File: src/rtl/uart_rx_byte_pkg.sv
// Shared UART definitions: receiver FSM states, parity modes, command terminator bytes.
// Latency: none (types and constants only).
// Backpressure: not applicable.
package uart_pkg;

  // Receiver FSM states
  typedef enum logic [2:0] {
    ST_IDLE       = 3'd0,
    ST_START      = 3'd1,
    ST_DATA       = 3'd2,
    ST_PARITY     = 3'd3,
    ST_STOP       = 3'd4,
    ST_BREAK_WAIT = 3'd5
  } rx_state_e;

  // Parity modes for the PARITY parameter
  localparam int PARITY_NONE = 0;
  localparam int PARITY_ODD  = 1;
  localparam int PARITY_EVEN = 2;

  // Command terminator, shared with the accumulator and the benches
  localparam logic [7:0] TERM_BYTE0 = 8'hBE;
  localparam logic [7:0] TERM_BYTE1 = 8'hEF;

endpackage

File: src/rtl/uart_rx_sync.sv
// Two-flop synchronizer for an asynchronous, idle-high serial line.
// Latency: 2 clk cycles from pin to q.
// Backpressure: none; free-running, resets to the idle (high) level.
module uart_rx_sync (
  input  logic clk,
  input  logic reset,
  input  logic d,
  output logic q
);

  logic meta_d, meta_q;
  logic sync_d, sync_q;

  // Next values: shift the line through the two stages
  always_comb begin
    meta_d = d;
    sync_d = meta_q;
  end

  // Both stages reset to 1 so a reset never looks like a start bit
  always_ff @(posedge clk) begin
    if (reset) begin
      meta_q <= 1'b1;
      sync_q <= 1'b1;
    end else begin
      meta_q <= meta_d;
      sync_q <= sync_d;
    end
  end

  assign q = sync_q;

endmodule

File: src/rtl/uart_rx_byte.sv
// UART receiver: 8 data bits, optional parity, 1 stop bit; emits good bytes as a one-cycle strobe.
// Latency: data_valid 1 cycle after the mid-stop-bit sample (pin-low + 2 + CPB/2 + (9+P)*CPB + 1).
// Backpressure: none; downstream must accept each data_valid pulse, errored frames are dropped.
module uart_rx_byte
  import uart_pkg::*;
#(
  parameter int CLKS_PER_BIT = 868,
  parameter int PARITY       = PARITY_NONE
) (
  input  logic       clk,
  input  logic       reset,
  input  logic       rx,
  output logic [7:0] data_out,
  output logic       data_valid,
  output logic       framing_error,
  output logic       parity_error,
  output logic       busy
);

  localparam int CNT_W = $clog2(CLKS_PER_BIT);
  localparam logic [CNT_W-1:0] FULL_LAST = CNT_W'(CLKS_PER_BIT - 1);
  localparam logic [CNT_W-1:0] HALF_LAST = CNT_W'(CLKS_PER_BIT / 2 - 1);

  logic             rx_s;
  rx_state_e        state_d, state_q;
  logic [CNT_W-1:0] cnt_d, cnt_q;
  logic [3:0]       bit_idx_d, bit_idx_q;
  logic [7:0]       shift_d, shift_q;
  logic             parity_bad_d, parity_bad_q;
  logic [7:0]       data_d, data_q;
  logic             data_valid_d, data_valid_q;
  logic             framing_error_d, framing_error_q;
  logic             parity_error_d, parity_error_q;

  uart_rx_sync u_sync (
    .clk   (clk),
    .reset (reset),
    .d     (rx),
    .q     (rx_s)
  );

  // Frame FSM: counts baud ticks, samples mid-bit, and decides the outcome at the stop bit
  always_comb begin
    state_d         = state_q;
    cnt_d           = cnt_q + CNT_W'(1);
    bit_idx_d       = bit_idx_q;
    shift_d         = shift_q;
    parity_bad_d    = parity_bad_q;
    data_d          = data_q;
    data_valid_d    = 1'b0;
    framing_error_d = 1'b0;
    parity_error_d  = 1'b0;

    case (state_q)
      ST_IDLE: begin
        cnt_d = '0;
        if (!rx_s) state_d = ST_START;
      end
      ST_START: begin
        // Re-check at mid start bit so a short glitch is rejected silently
        if (cnt_q == HALF_LAST) begin
          cnt_d = '0;
          if (!rx_s) begin
            state_d      = ST_DATA;
            bit_idx_d    = 4'd0;
            parity_bad_d = 1'b0;
          end else begin
            state_d = ST_IDLE;
          end
        end
      end
      ST_DATA: begin
        if (cnt_q == FULL_LAST) begin
          cnt_d = '0;
          shift_d[bit_idx_q[2:0]] = rx_s;
          if (bit_idx_q == 4'd7) begin
            state_d = (PARITY != PARITY_NONE) ? ST_PARITY : ST_STOP;
          end else begin
            bit_idx_d = bit_idx_q + 4'd1;
          end
        end
      end
      ST_PARITY: begin
        if (cnt_q == FULL_LAST) begin
          cnt_d   = '0;
          state_d = ST_STOP;
          if (PARITY == PARITY_EVEN) parity_bad_d = ((^shift_q) != rx_s);
          else                       parity_bad_d = ((^shift_q) == rx_s);
        end
      end
      ST_STOP: begin
        // Framing wins over parity; only one outcome strobe per frame
        if (cnt_q == FULL_LAST) begin
          cnt_d = '0;
          if (!rx_s) begin
            framing_error_d = 1'b1;
            state_d         = ST_BREAK_WAIT;
          end else if (parity_bad_q) begin
            parity_error_d = 1'b1;
            state_d        = ST_IDLE;
          end else begin
            data_d       = shift_q;
            data_valid_d = 1'b1;
            state_d      = ST_IDLE;
          end
        end
      end
      ST_BREAK_WAIT: begin
        // Hold off until the line is released so a break cannot start new frames
        cnt_d = '0;
        if (rx_s) state_d = ST_IDLE;
      end
      default: begin
        cnt_d   = '0;
        state_d = ST_IDLE;
      end
    endcase
  end

  // State and output registers; reset aborts any frame in flight without a strobe
  always_ff @(posedge clk) begin
    if (reset) begin
      state_q         <= ST_IDLE;
      cnt_q           <= '0;
      bit_idx_q       <= 4'd0;
      shift_q         <= 8'h00;
      parity_bad_q    <= 1'b0;
      data_q          <= 8'h00;
      data_valid_q    <= 1'b0;
      framing_error_q <= 1'b0;
      parity_error_q  <= 1'b0;
    end else begin
      state_q         <= state_d;
      cnt_q           <= cnt_d;
      bit_idx_q       <= bit_idx_d;
      shift_q         <= shift_d;
      parity_bad_q    <= parity_bad_d;
      data_q          <= data_d;
      data_valid_q    <= data_valid_d;
      framing_error_q <= framing_error_d;
      parity_error_q  <= parity_error_d;
    end
  end

  assign data_out      = data_q;
  assign data_valid    = data_valid_q;
  assign framing_error = framing_error_q;
  assign parity_error  = parity_error_q;
  assign busy          = (state_q != ST_IDLE);

endmodule

File: config.mk
export PLATFORM = asap7
export DESIGN_NAME = uart_rx_byte
export DESIGN_NICKNAME = d
export VERILOG_FILES = /design/src/rtl/uart_rx_byte_pkg.sv /design/src/rtl/uart_rx_sync.sv /design/src/rtl/uart_rx_byte.sv
export SDC_FILE = /design/constraint.sdc
export NUM_CORES = 1
export LEC_CHECK = 0
export BUFFER_PORTS_ARGS = -buffer_cell BUFx2_ASAP7_75t_R
export CAP_MARGIN = 20
export CORE_ASPECT_RATIO = 0.8
export CORE_MARGIN = 3
export CORE_UTILIZATION = 57
export CORNER = BC
export DETAILED_ROUTE_END_ITERATION = 12
export PLACE_DENSITY = 0.86
export SLEW_MARGIN = 20
export SYNTH_ARGS = -nofsm -noshare
export SYNTH_HDL_FRONTEND = slang
export SYNTH_SLANG_ARGS = --single-unit
File: constraint.sdc
# times in ps, capacitances in fF
create_clock -name clk -period 290 [get_ports clk]
set_input_delay 43.5 -clock clk [delete_from_list [all_inputs] [get_ports clk]]
set_output_delay 43.5 -clock clk [all_outputs]
set_load 5 [all_outputs]
Word level (Yosys, flattened, before mapping)
Index checks and enable logic that the tools add are counted.
{ "word_totals": {"wordCells": 79, "regBits": 39} }
{ "op_classes": {"eq_ne": 18, "n_reduce_logical": 14, "n_bitwise": 4, "magnitude_cmp": 2, "muxes": 28, "add_sub_neg": 2} }
{ "ops": {"columns": ["operator", "n"], "rows": [
  ["two-way mux 3 bit", 8],
  ["two-way mux 10 bit", 2],
  ["case mux 10 bit (2 select lines)", 1],
  ["case mux 3 bit (6 select lines)", 1],
  ["two-way mux 4 bit", 4],
  ["inequality test 2 bit, second input constant", 8],
  ["adder 10 x 1 -> 10 bit, second input constant", 1],
  ["== test 10 bit, second input constant", 1],
  ["== test 10 x 9 -> 1 bit, second input constant", 1],
  ["bitwise mux 8 bit", 1],
  ["case mux 4 bit (2 select lines)", 1],
  ["AND reduction 4 bit", 2],
  ["XOR reduction 8 bit", 1],
  ["two-way mux 1 bit", 7],
  ["AND reduction 7 bit", 1],
  ["== test 3 x 2 -> 1 bit, second input constant", 2],
  ["== test 3 bit, second input constant", 2],
  ["OR reduction 3 bit", 2],
  ["AND reduction 5 bit", 1],
  ["adder 4 x 1 -> 4 bit, second input constant", 1],
  ["== test 4 x 3 -> 1 bit, second input constant", 1],
  ["< comparator 3 x 4 -> 1 bit, second input constant", 1],
  ["inverter 1 bit", 4],
  ["nonzero test 2 bit", 2],
  ["12 further kinds", 12]
]} }

Depth between registers and ports, before layout
Gate-level depths: netlist of run 1.
{ "depth": {"ltp_word": 5, "depth_mapped": 9, "ltp_nobuf": 6} }

Modules after synthesis
From an unflattened synthesis of run 1, not the netlist that was laid out.
{ "hier_totals": {"cells_unflattened": 221, "area_unflattened_um2": 28.548} }
{ "by_module_without_submodules": {"columns": ["mod", "n_inst", "cells_per_inst", "area_per_inst_um2"], "rows": [
  ["uart_rx_byte", 1, 215, 27.702],
  ["uart_rx_sync", 1, 6, 0.846]
]} }

Least setup slack after synthesis of run 1
Ideal clock, no wire load.
{ "synth_timing": {"path_kind": "flip-flop to flip-flop", "from": "register cnt_q[1]", "to": "register state_q[1]", "stages_incl_launch_ff": 7, "t_required_ps": 275.7, "setup_slack_ps": 75.7, "setup_ps": 14.3, "synth_period_minus_slack_ps": 214.3, "n_path_buf": 0, "arrival_ps": 200.0, "cell_sequence": "DFFHQNx1 > NOR2x2 > AND5x2 > AOI221x1 > OR4x2 > OR5x1 > AOI21x1"} }
{ "synth_between": {"elab_chain_len": 3, "elab_cells_between_ends": 7, "cone_classes": "eq/ne (6); reduce/logical (1)"} }
{ "synth_rtl": {"columns": ["element", "line_no", "rtl"], "rows": [
  ["from (decl)", "uart_rx_byte.sv:26", "logic [CNT_W-1:0] cnt_d, cnt_q;"],
  ["from (signal assigned)", "uart_rx_byte.sv:134", "cnt_q <= cnt_d;"],
  ["== test 10 bit or == test 10 x 9 -> 1 bit (tied branches)", null, null],
  ["inequality test 2 bit (no line)", null, null],
  ["AND reduction 7 bit (no line) (*)", null, null],
  ["to (signal assigned)", "uart_rx_byte.sv:133", "state_q <= state_d;"],
  ["to (decl)", "uart_rx_byte.sv:25", "rx_state_e state_d, state_q;"]
]} }
Every way passes the cells marked *; elsewhere a longest branch is shown, timed or not.
A chain may end at the register's enable or synchronous reset.

Worst setup path in the final report of run 1
{ "layout_timing": {"from": "register cnt_q[0]", "to": "register data_q[7] (netlist: data_out[7])"} }
{ "layout_between": {"elab_chain_len": 2} }
{ "layout_rtl": {"columns": ["element", "line_no", "rtl"], "rows": [
  ["== test 10 bit", "uart_rx_byte.sv:93", "if (cnt_q == FULL_LAST) begin"],
  ["AND reduction 4 bit (no line)", null, null],
  ["to (signal assigned)", "uart_rx_byte.sv:138", "data_q <= data_d;"],
  ["to (decl)", "uart_rx_byte.sv:30", "logic [7:0] data_d, data_q;"]
]} }
No other way between the ends.

==> flow_metrics.tcl, run 1 <==
set metrics [dict create \
    tns_ps 0 \
    place_area_um2 31.3 \
    track_usage 0.0326 \
    grt_max_degree 24 \
    grt_pass1_wl_um 768 \
    setup_violations 0 \
    status "finished clean" \
    combPwrFrac 0.280 \
    cts_buffer_depth 2 \
    clk_pin_slew_ps 27 \
    p_leak_uw 0.0202 \
    synth_async_sr_flop_share 0 \
    synth.most_common_cell "DFFHQNx1" \
    fp.dieH_um 12.5 \
    place_congestion 0.518 \
    cts_resized 0 \
    dr.pass1.iters 4 \
    cts_tree "done" \
    insertedDiodeCount 0 \
    highest_layer "M5" \
    endpoint "data_out[7]$_SDFFE_PP0P_" \
    internal-power_uw 343 \
    cp-startpoint "cnt_q[0]$_SDFF_PP0_" \
    totalWireLength_um 468 \
    syn_avg_cell_area_um2 0.128 \
    cts_post_setup_buffers_inserted 0 \
    sequentialPowerShare 0.472 \
    wl_m2_um 211 \
    drt_iter0_drc 53 \
    dp_hpwl_um 355 \
    finalHoldViolations 0 \
    yosys.area.top_type "DFFHQNx1" \
    swShare 0.321 \
    worst_pin_slew_ps 102 \
    ys_ff_latch 39 \
    hold_path_class "input pin to flop" \
    area_growth_pct 6.02 \
    cp-start-kind "flop" \
    clock_sinks 39 \
    max_freq_ghz 4.28 \
    r2r_setup_slack_ps 56 \
    netlist_area_um2 30.3 \
    dieArea_um2 177 \
    r2r_end "data_out[7]$_SDFFE_PP0P_" \
    synth_nets 239 \
    cts_made_buffers 5 \
    holdBufCountCts 0 \
    n_fill_cell 259 \
    clk-insertion-delay-late_ps 39 \
    synthCells 236 \
    die_w_um 14.1 \
    layout-drive-gt1-share 0.302 \
    synth_area_leaders "DFFHQNx1 38%, NAND2x1 7.8%, AND3x1 6.1%" \
    ys_warn_count 1 \
    core_area_um2 50.3 \
    yosysUniqueCellTypes 35 \
    io_buffers 14 \
    num_vias 2009 \
    maxCapViolCount 0 \
    floorplan.initialDensity 0.602 \
    ant_nets 0 \
    end_kind "flop" \
    relSlewSlack 0.681 \
    nets 247 \
    post-route-period-util 0.806 \
    power_uw 505 \
    cts_root_buf "BUFx2" \
    whs_path_depth 2 \
    fp-row-count 23 \
    wl_per_cell_um 1.61 \
    reg2reg_depth 5 \
    grt_pass1_vias 1662 \
    path_class "flop to flop" \
    finalMaxSlewViolations 0 \
    crit_fanout 16 \
    crit_arrival_ps 265 \
    yosys.area.top_type_share 0.376 \
    synth-seq-area-share 0.376 \
    r2r_start "cnt_q[0]$_SDFF_PP0_" \
    wl_m4_um 46 \
    fin_area_um2 32.1 \
    overflow 0 \
    layout_min_cycle_time_ps 234 \
    yosys_most_used_dff "DFFHQNx1" \
    h-tree-depth 2 \
    p_switching_uw 162 \
    ir_drop_mv 4.85 \
    wl_m3_um 200 \
    power_density_nw_per_um2 15700 \
    yosys-top-cells-count "39 x DFFHQNx1, 33 x INVx1, 27 x NAND2x1" \
    clkPwrFrac 0.248 \
    rsz0062_at_grt "false" \
    worstPathRequired_ps 321 \
    post_drt_via_cell_ratio 6.90 \
    io_pins 15 \
    fin_skew_ps 3.62 \
    drc 0 \
]
## power groups by stage
stage | logic (uW) | registers (uW) | clock network, uW
after floorplan | 153 | 229 | 0
after global placement | 141 | 246 | 0
after detailed placement | 141 | 246 | 0
after CTS | 142 | 238 | 127
after global routing | 148 | 239 | 133
final | 141 | 238 | 125
## worst min path at each step
| stage | from | endpoint |
|---|---|---|
| 3_3_place_gp | u_sync.meta_q$_SDFF_PP1_ | u_sync.q$_SDFF_PP1_ |
| 4_1_cts | rx | u_sync.meta_q$_SDFF_PP1_ |
| 2_1_floorplan | u_sync.meta_q$_SDFF_PP1_ | u_sync.q$_SDFF_PP1_ |
| 5_1_grt | rx | u_sync.meta_q$_SDFF_PP1_ |
| 6_report | rx | u_sync.meta_q$_SDFF_PP1_ |
| 3_5_place_dp | u_sync.meta_q$_SDFF_PP1_ | u_sync.q$_SDFF_PP1_ |
## layout by cell type (no fill, tap or decap), types with 4 or more instances in the layout
| cell | netlist | routed |
|---|---|---|
| AND3x1 | 21 | 21 |
| INVx1 | 33 | 33 |
| OA211x2 | 14 | 14 |
| OAI21x1 | 4 | 4 |
| OR3x1 | 9 | 9 |
| AO21x1 | 6 | 6 |
| XNOR2x2 | 10 | 10 |
| NAND2x1 | 27 | 27 |
| BUFx2 | 7 | 19 |
| DFFHQNx1 | 39 | 39 |
| OR2x2 | 7 | 7 |
| AOI21x1 | 4 | 4 |
| AND2x2 | 8 | 8 |
| AND4x1 | 7 | 7 |
| NOR2x1 | 4 | 4 |
| OR4x1 | 7 | 7 |
## sequential cells by signal, indices dropped and copies added (netlist names), 3 cells and up
| signal | flops |
|---|---|
| shift_q | 8 |
| bit_idx_q | 4 |
| cnt_q | 10 |
| data_out | 8 |
| state_q | 3 |
## worst max-delay path, cell delays in order (launching register included)
cell      delay, ps
DFFHQNx1         59
NOR2x2           13
AND5x2           37
AND2x4           20
AND4x1           60
OA211x2          32
## cells by family after synthesis
kind of cell,Yosys count,synth area share
xor+xnor,11,0.0583
compound gates,39,0.160
simple gates,99,0.309
buf+inv,48,0.0963
flops,39,0.376
## per-layer routing
layer | GRT usage | vias to the layer above
M1 | - | 816
M2 | 0.0844 | 1058
M3 | 0.0541 | 123
M4 | 0.0103 | 12
M5 | 0.00978 | 0
M6 | 0 | 0
M7 | 0 | -
## layout make-up
cell class                      count  area, um^2  area share
Sequential cell                    39        11.4       0.354
Inverter                           34        1.50      0.0468
Multi-Input combinational cell    149        16.0       0.498
Clock buffer                        7       0.714      0.0223
Timing Repair Buffer               15        1.11      0.0345
Clock inverter                      1      0.0729     0.00227
Tap cell                           46        1.34      0.0418
## through the flow
step	setup slack [ps]	cells	hold slack, ps	util
2_1_floorplan	75.7	236	30.4	-
3_3_place_gp	58.9	283	30.5	0.622
3_5_place_dp	56.6	283	30.8	0.622
4_1_cts	57.9	291	14.8	0.638
5_1_grt	51.4	291	12.4	0.638
6_report	56.2	291	14.9	0.638
Note: power is estimated with default switching activity, not from simulation.
==> inputs of run 2 (changes only) <==
CORE_UTILIZATION = 54   (was 57)
PLACE_DENSITY = 0.85   (was 0.86)
clock period = 210 ps   (was 290 ps; I/O delays follow)
==> run 2 against run 1 <==
Against the previous run:
- die area rose by 3.0%
- sequential power increased by 34%
- cell area up 8.4%
- clock power grew 61%
- wire length grew 14%
- register-to-register slack worse by 53 ps
- combinational power is 77% higher
- setup slack lost 53 ps
- via count grew 6.2%
==> flow_metrics.tcl, run 2 (same netlist as run 1, synthesis figures left out) <==
set metrics [dict create \
    status "finished clean" \
    track_usage 0.0350 \
    wl_m2_um 229 \
    finalMaxSlewViolations 0 \
    p_leak_uw 0.0243 \
    cts_made_buffers 5 \
    core_area_um2 51.6 \
    layout_commonest_cell "DFFHQNx1" \
    cpPeakStageDelay_ps 55 \
    cpMaxStageDelayCell "DFFHQNx2" \
    setup_violations 0 \
    maxCapViolCount 0 \
    holdBufCountCts 0 \
    totalWireLength_um 533 \
    place_congestion 0.519 \
    relSlewSlack 0.699 \
    p_switching_uw 236 \
    multi_input_area_um2 16.0 \
    grt_pass1_wl_um 871 \
    power_density_nw_per_um2 22100 \
    grt_max_degree 22 \
    cpLargestDelayFamily "simple AND/OR/NAND/NOR gates" \
    wl_m4_um 52 \
    die_w_um 14.4 \
    grt_pass1_vias 1990 \
    finalHoldViolations 0 \
    dp_hpwl_um 405 \
    overflow 0 \
    h-tree-depth 2 \
    place_area_um2 33.7 \
    critical_path_buf_inv_count 0 \
    layout_min_cycle_time_ps 206 \
    io_pins 15 \
    cts_buffer_depth 2 \
    dieArea_um2 182 \
    end_kind "flop" \
    cts_tree "done" \
    max_freq_ghz 4.84 \
    drc 0 \
    n_fill_cell 262 \
    clk-insertion-delay-late_ps 40 \
    tns_ps 0 \
    drt_iter0_drc 58 \
    crit_fanout 5 \
    fp.dieH_um 12.7 \
    cpMostUsedCell "OR3x1" \
    internal-power_uw 533 \
    clkPwrFrac 0.262 \
    fin_skew_ps 3.72 \
    post_drt_via_cell_ratio 6.69 \
    io_buffers 14 \
    cts_root_buf "BUFx2" \
    dr.pass1.iters 2 \
    nets 275 \
    post-route-period-util 0.983 \
    wl_per_cell_um 1.67 \
    worst_pin_slew_ps 96.4 \
    top_register "cnt_q" \
    fin_area_um2 34.8 \
    layout-drive-gt1-share 0.381 \
    floorplan.initialDensity 0.586 \
    clk_pin_slew_ps 28 \
    largest_reg_flops 10 \
    worstPathRequired_ps 245 \
    fp-row-count 23 \
    combPwrFrac 0.324 \
    cp-start-kind "flop" \
    swShare 0.307 \
    hold_path_class "input pin to flop" \
    clock_sinks 39 \
    num_vias 2134 \
    ant_nets 0 \
    path_class "flop to flop" \
    area_growth_pct 14.9 \
    rsz0062_at_grt "false" \
    cp_cell_sequence "OR4x1 > OR3x1 > OR2x2 > OR3x1 > XNOR2x2 > AND2x2" \
    wl_m3_um 242 \
    final_cell_mix "37 x DFFHQNx1, 33 x INVx1, 28 x BUFx3" \
    regArea_um2 11.4 \
    sequentialPowerShare 0.414 \
    crit_arrival_ps 241 \
    ir_drop_mv 7.86 \
    insertedDiodeCount 0 \
]
[run 2: cell types whose count changed in the layout (fill, tap and decap cells not counted)]
cell | before | now
BUFx12 | 1 | 0
BUFx2 | 19 | 20
BUFx24 | 0 | 1
BUFx3 | 1 | 28
BUFx4f | 1 | 0
BUFx6f | 0 | 1
DFFHQNx1 | 39 | 37
DFFHQNx2 | 0 | 2
[run 2: worst reg2reg max path, stage by stage, from the launching register on]
cell and delay (ps):
DFFHQNx2 55, OR4x1 37, OR3x1 30, OR2x2 21, OR3x1 24, XNOR2x2 22
AND2x2 14
[run 2: repair_timing]
| item | 4_1_cts | 5_1_grt |
|---|---|---|
| resized for setup | 0 | 1 |
| setup buffers | 0 | 2 |
| endpoints found under the setup margin | 0 | 4 |
[run 2: worst paths after layout]
kind,cells past startpoint,startpoint,slack [ps],to
hold reg to reg,1,u_sync.meta_q$_SDFF_PP1_,32,u_sync.q$_SDFF_PP1_
setup reg to reg,6,cnt_q[1]$_SDFF_PP0_,4,cnt_q[9]$_SDFF_PP0_
setup / recovery,6,cnt_q[1]$_SDFF_PP0_,4,cnt_q[9]$_SDFF_PP0_
hold / removal,2,rx,2,u_sync.meta_q$_SDFF_PP1_
[run 2: power groups by stage]
stage | Sequential [uW] | Clock, uW | Combinational, uW
5_1_grt | 320 | 210 | 259
3_3_place_gp | 329 | 0 | 237
3_5_place_dp | 330 | 0 | 239
4_1_cts | 318 | 203 | 240
2_1_floorplan | 317 | 0 | 212
6_report | 319 | 201 | 249
[run 2: routing by layer]
| layer | vias up | part of all wire | track usage |
|---|---|---|---|
| M3 | 122 | 0.45 | 0.0635 |
| M5 | 0 | 0.015 | 0.00786 |
| M6 | 0 | 0 | 0 |
| M1 | 872 | - | - |
| M4 | 14 | 0.098 | 0.0134 |
| M7 | - | 0 | 0 |
| M2 | 1126 | 0.43 | 0.0847 |
[run 2: final cells by class]
cell class / count / area share
Inverter: 34 / 0.0432
Sequential cell: 39 / 0.328
Clock inverter: 1 / 0.00210
Clock buffer: 7 / 0.0251
Multi-Input combinational cell: 149 / 0.459
Timing Repair Buffer: 43 / 0.104
Tap cell: 46 / 0.0386
[run 2: metrics by stage]
| stage | util | hold WS, ps | worst slack [ps] | cells | total power [uW] |
|---|---|---|---|---|---|
| after floorplan | - | 30.4 | 0.889 | 236 | 528 |
| after global placement | 0.652 | 30.6 | 4.08 | 309 | 566 |
| after detailed placement | 0.652 | 31.7 | 1.25 | 309 | 569 |
| after CTS | 0.670 | 1.55 | 1.84 | 317 | 760 |
| after global routing | 0.674 | 0.212 | 0.124 | 319 | 789 |
| final | 0.674 | 2.23 | 3.56 | 319 | 769 |
==> inputs of run 3 (changes only) <==
CAP_MARGIN = default   (was 20)
CORE_UTILIZATION = 56   (was 54)
CTS_BUF_LIST = BUFx4_ASAP7_75t_R BUFx8_ASAP7_75t_R   (was default)
PLACE_DENSITY = 0.87   (was 0.85)
==> run 3 against run 2 <==
Against the previous run:
- die area is 2.0% lower
- via count shrank 2.0%
- setup slack worse by 0.25 ps
- critical path type unchanged
- critical endpoint is now state_q[1]$_SDFFE_PP0P_
==> flow_metrics.tcl, run 3 (same netlist as run 1, synthesis figures left out) <==
set metrics [dict create \
    clk_pin_slew_ps 18 \
    maxCapViolCount 0 \
    die_w_um 14.2 \
    power_density_nw_per_um2 21500 \
    crit_arrival_ps 239 \
    worstPathRequired_ps 242 \
    dp_hpwl_um 397 \
    drt_iter0_drc 36 \
    top_register "cnt_q" \
    status "finished clean" \
    wl_per_cell_um 1.62 \
    final_cell_mix "36 x DFFHQNx1, 33 x INVx1, 28 x BUFx3" \
    p_leak_uw 0.0241 \
    grtUsagem4 0.0143 \
    dr.pass1.iters 3 \
    dieArea_um2 179 \
    fp.dieH_um 12.6 \
    cp-startpoint "cnt_q[0]$_SDFF_PP0_" \
    nets 275 \
    track_usage 0.0349 \
    m2_usage 0.0885 \
    cts_root_buf "BUFx4" \
    clock_sinks 39 \
    floorplan.initialDensity 0.598 \
    io_pins 15 \
    setup_violations 0 \
    clk-insertion-delay-late_ps 42 \
    fp-row-count 23 \
    grt_pass1_wl_um 838 \
    hold_ws_ps 1.53 \
    insertedDiodeCount 0 \
    post_drt_via_cell_ratio 6.56 \
    place_inst 305 \
    fin_skew_ps 2.26 \
    cts_made_buffers 5 \
    layout-drive-gt1-share 0.385 \
    ir_drop_mv 7.46 \
    max_freq_ghz 4.84 \
    layout.cells.non_filler 319 \
    finalMaxSlewViolations 0 \
    cts_buffer_depth 2 \
    layout_commonest_cell "DFFHQNx1" \
    h-tree-depth 2 \
    grt_pass1_vias 1826 \
    cp-start-kind "flop" \
    hold_start "rx" \
    use_m3 0.0602 \
    post-route-period-util 0.984 \
    hold_path_class "input pin to flop" \
    holdBufCountCts 0 \
    io_buffers 14 \
    end_kind "flop" \
    relSlewSlack 0.826 \
    drc 0 \
    crit_fanout 5 \
    r2r_start "cnt_q[0]$_SDFF_PP0_" \
    worst_pin_slew_ps 55.6 \
    place_congestion 0.530 \
    area_growth_pct 14.3 \
    ant_nets 0 \
    path_class "flop to flop" \
    core_area_um2 50.6 \
    grt_busiest_layer "M2" \
    totalWireLength_um 517 \
    overflow 0 \
    cts_tree "done" \
    grt_max_degree 24 \
    finalHoldViolations 0 \
    largest_reg_flops 10 \
    layout_min_cycle_time_ps 207 \
    num_vias 2092 \
]
-- run 3: area by class of cell --
| cell class | instances | area [um^2] |
|---|---|---|
| Clock buffer | 5 | 0.510 |
| Clock inverter | 3 | 0.233 |
| Fill cell | 258 | 16.0 |
| Inverter | 34 | 1.50 |
| Multi-Input combinational cell | 149 | 16.0 |
| Sequential cell | 39 | 11.4 |
| Tap cell | 46 | 1.34 |
| Timing Repair Buffer | 43 | 3.62 |
-- run 3: worst paths after layout --
kind                                                  to  slack, ps  cells after the start
worst max-delay path             state_q[1]$_SDFFE_PP0P_          3                      6
worst min-delay path            u_sync.meta_q$_SDFF_PP1_          2                      2
worst max register to register   state_q[1]$_SDFFE_PP0P_          3                      6
worst min register to register       u_sync.q$_SDFF_PP1_         31                      1
-- run 3: stage by stage --
stage               TNS [ps]  utilization  worst slack, ps  total power, uW  cell area (um^2)
finish                     0        0.683             3.31              745              34.6
global route           -1.87        0.683            -1.87              764              34.6
CTS                        0        0.673             2.39              721              34.1
detailed placement     -6.71        0.658            -3.78              562              33.3
global placement       -1.45        0.658            -1.45              559              33.3
floorplan                  0            -            0.889              528              30.3
-- run 3: critical path: stages (launching register included) --
cell,delay (ps)
DFFHQNx2,53
NOR2x2,11
AND5x2,30
AOI221x1,18
OR4x2,36
OR5x1,35
AOI21x1,10
-- run 3: where the power goes --
part	internal (uW)	switching (uW)
Clock	64.7	101
Combinational	134	122
Sequential	302	20.8
-- run 3: routing by layer --
layer	wire, um	vias to the layer above
M1	-	872
M2	226	1106
M3	237	105
M4	49	9
M5	5	0
M6	0	0
M7	0	-
-- run 3: timing repair --
action	CTS	global route
cloned	0	0
setup buffers	0	6
resized for setup	1	1
setup endpoints to repair	1	2
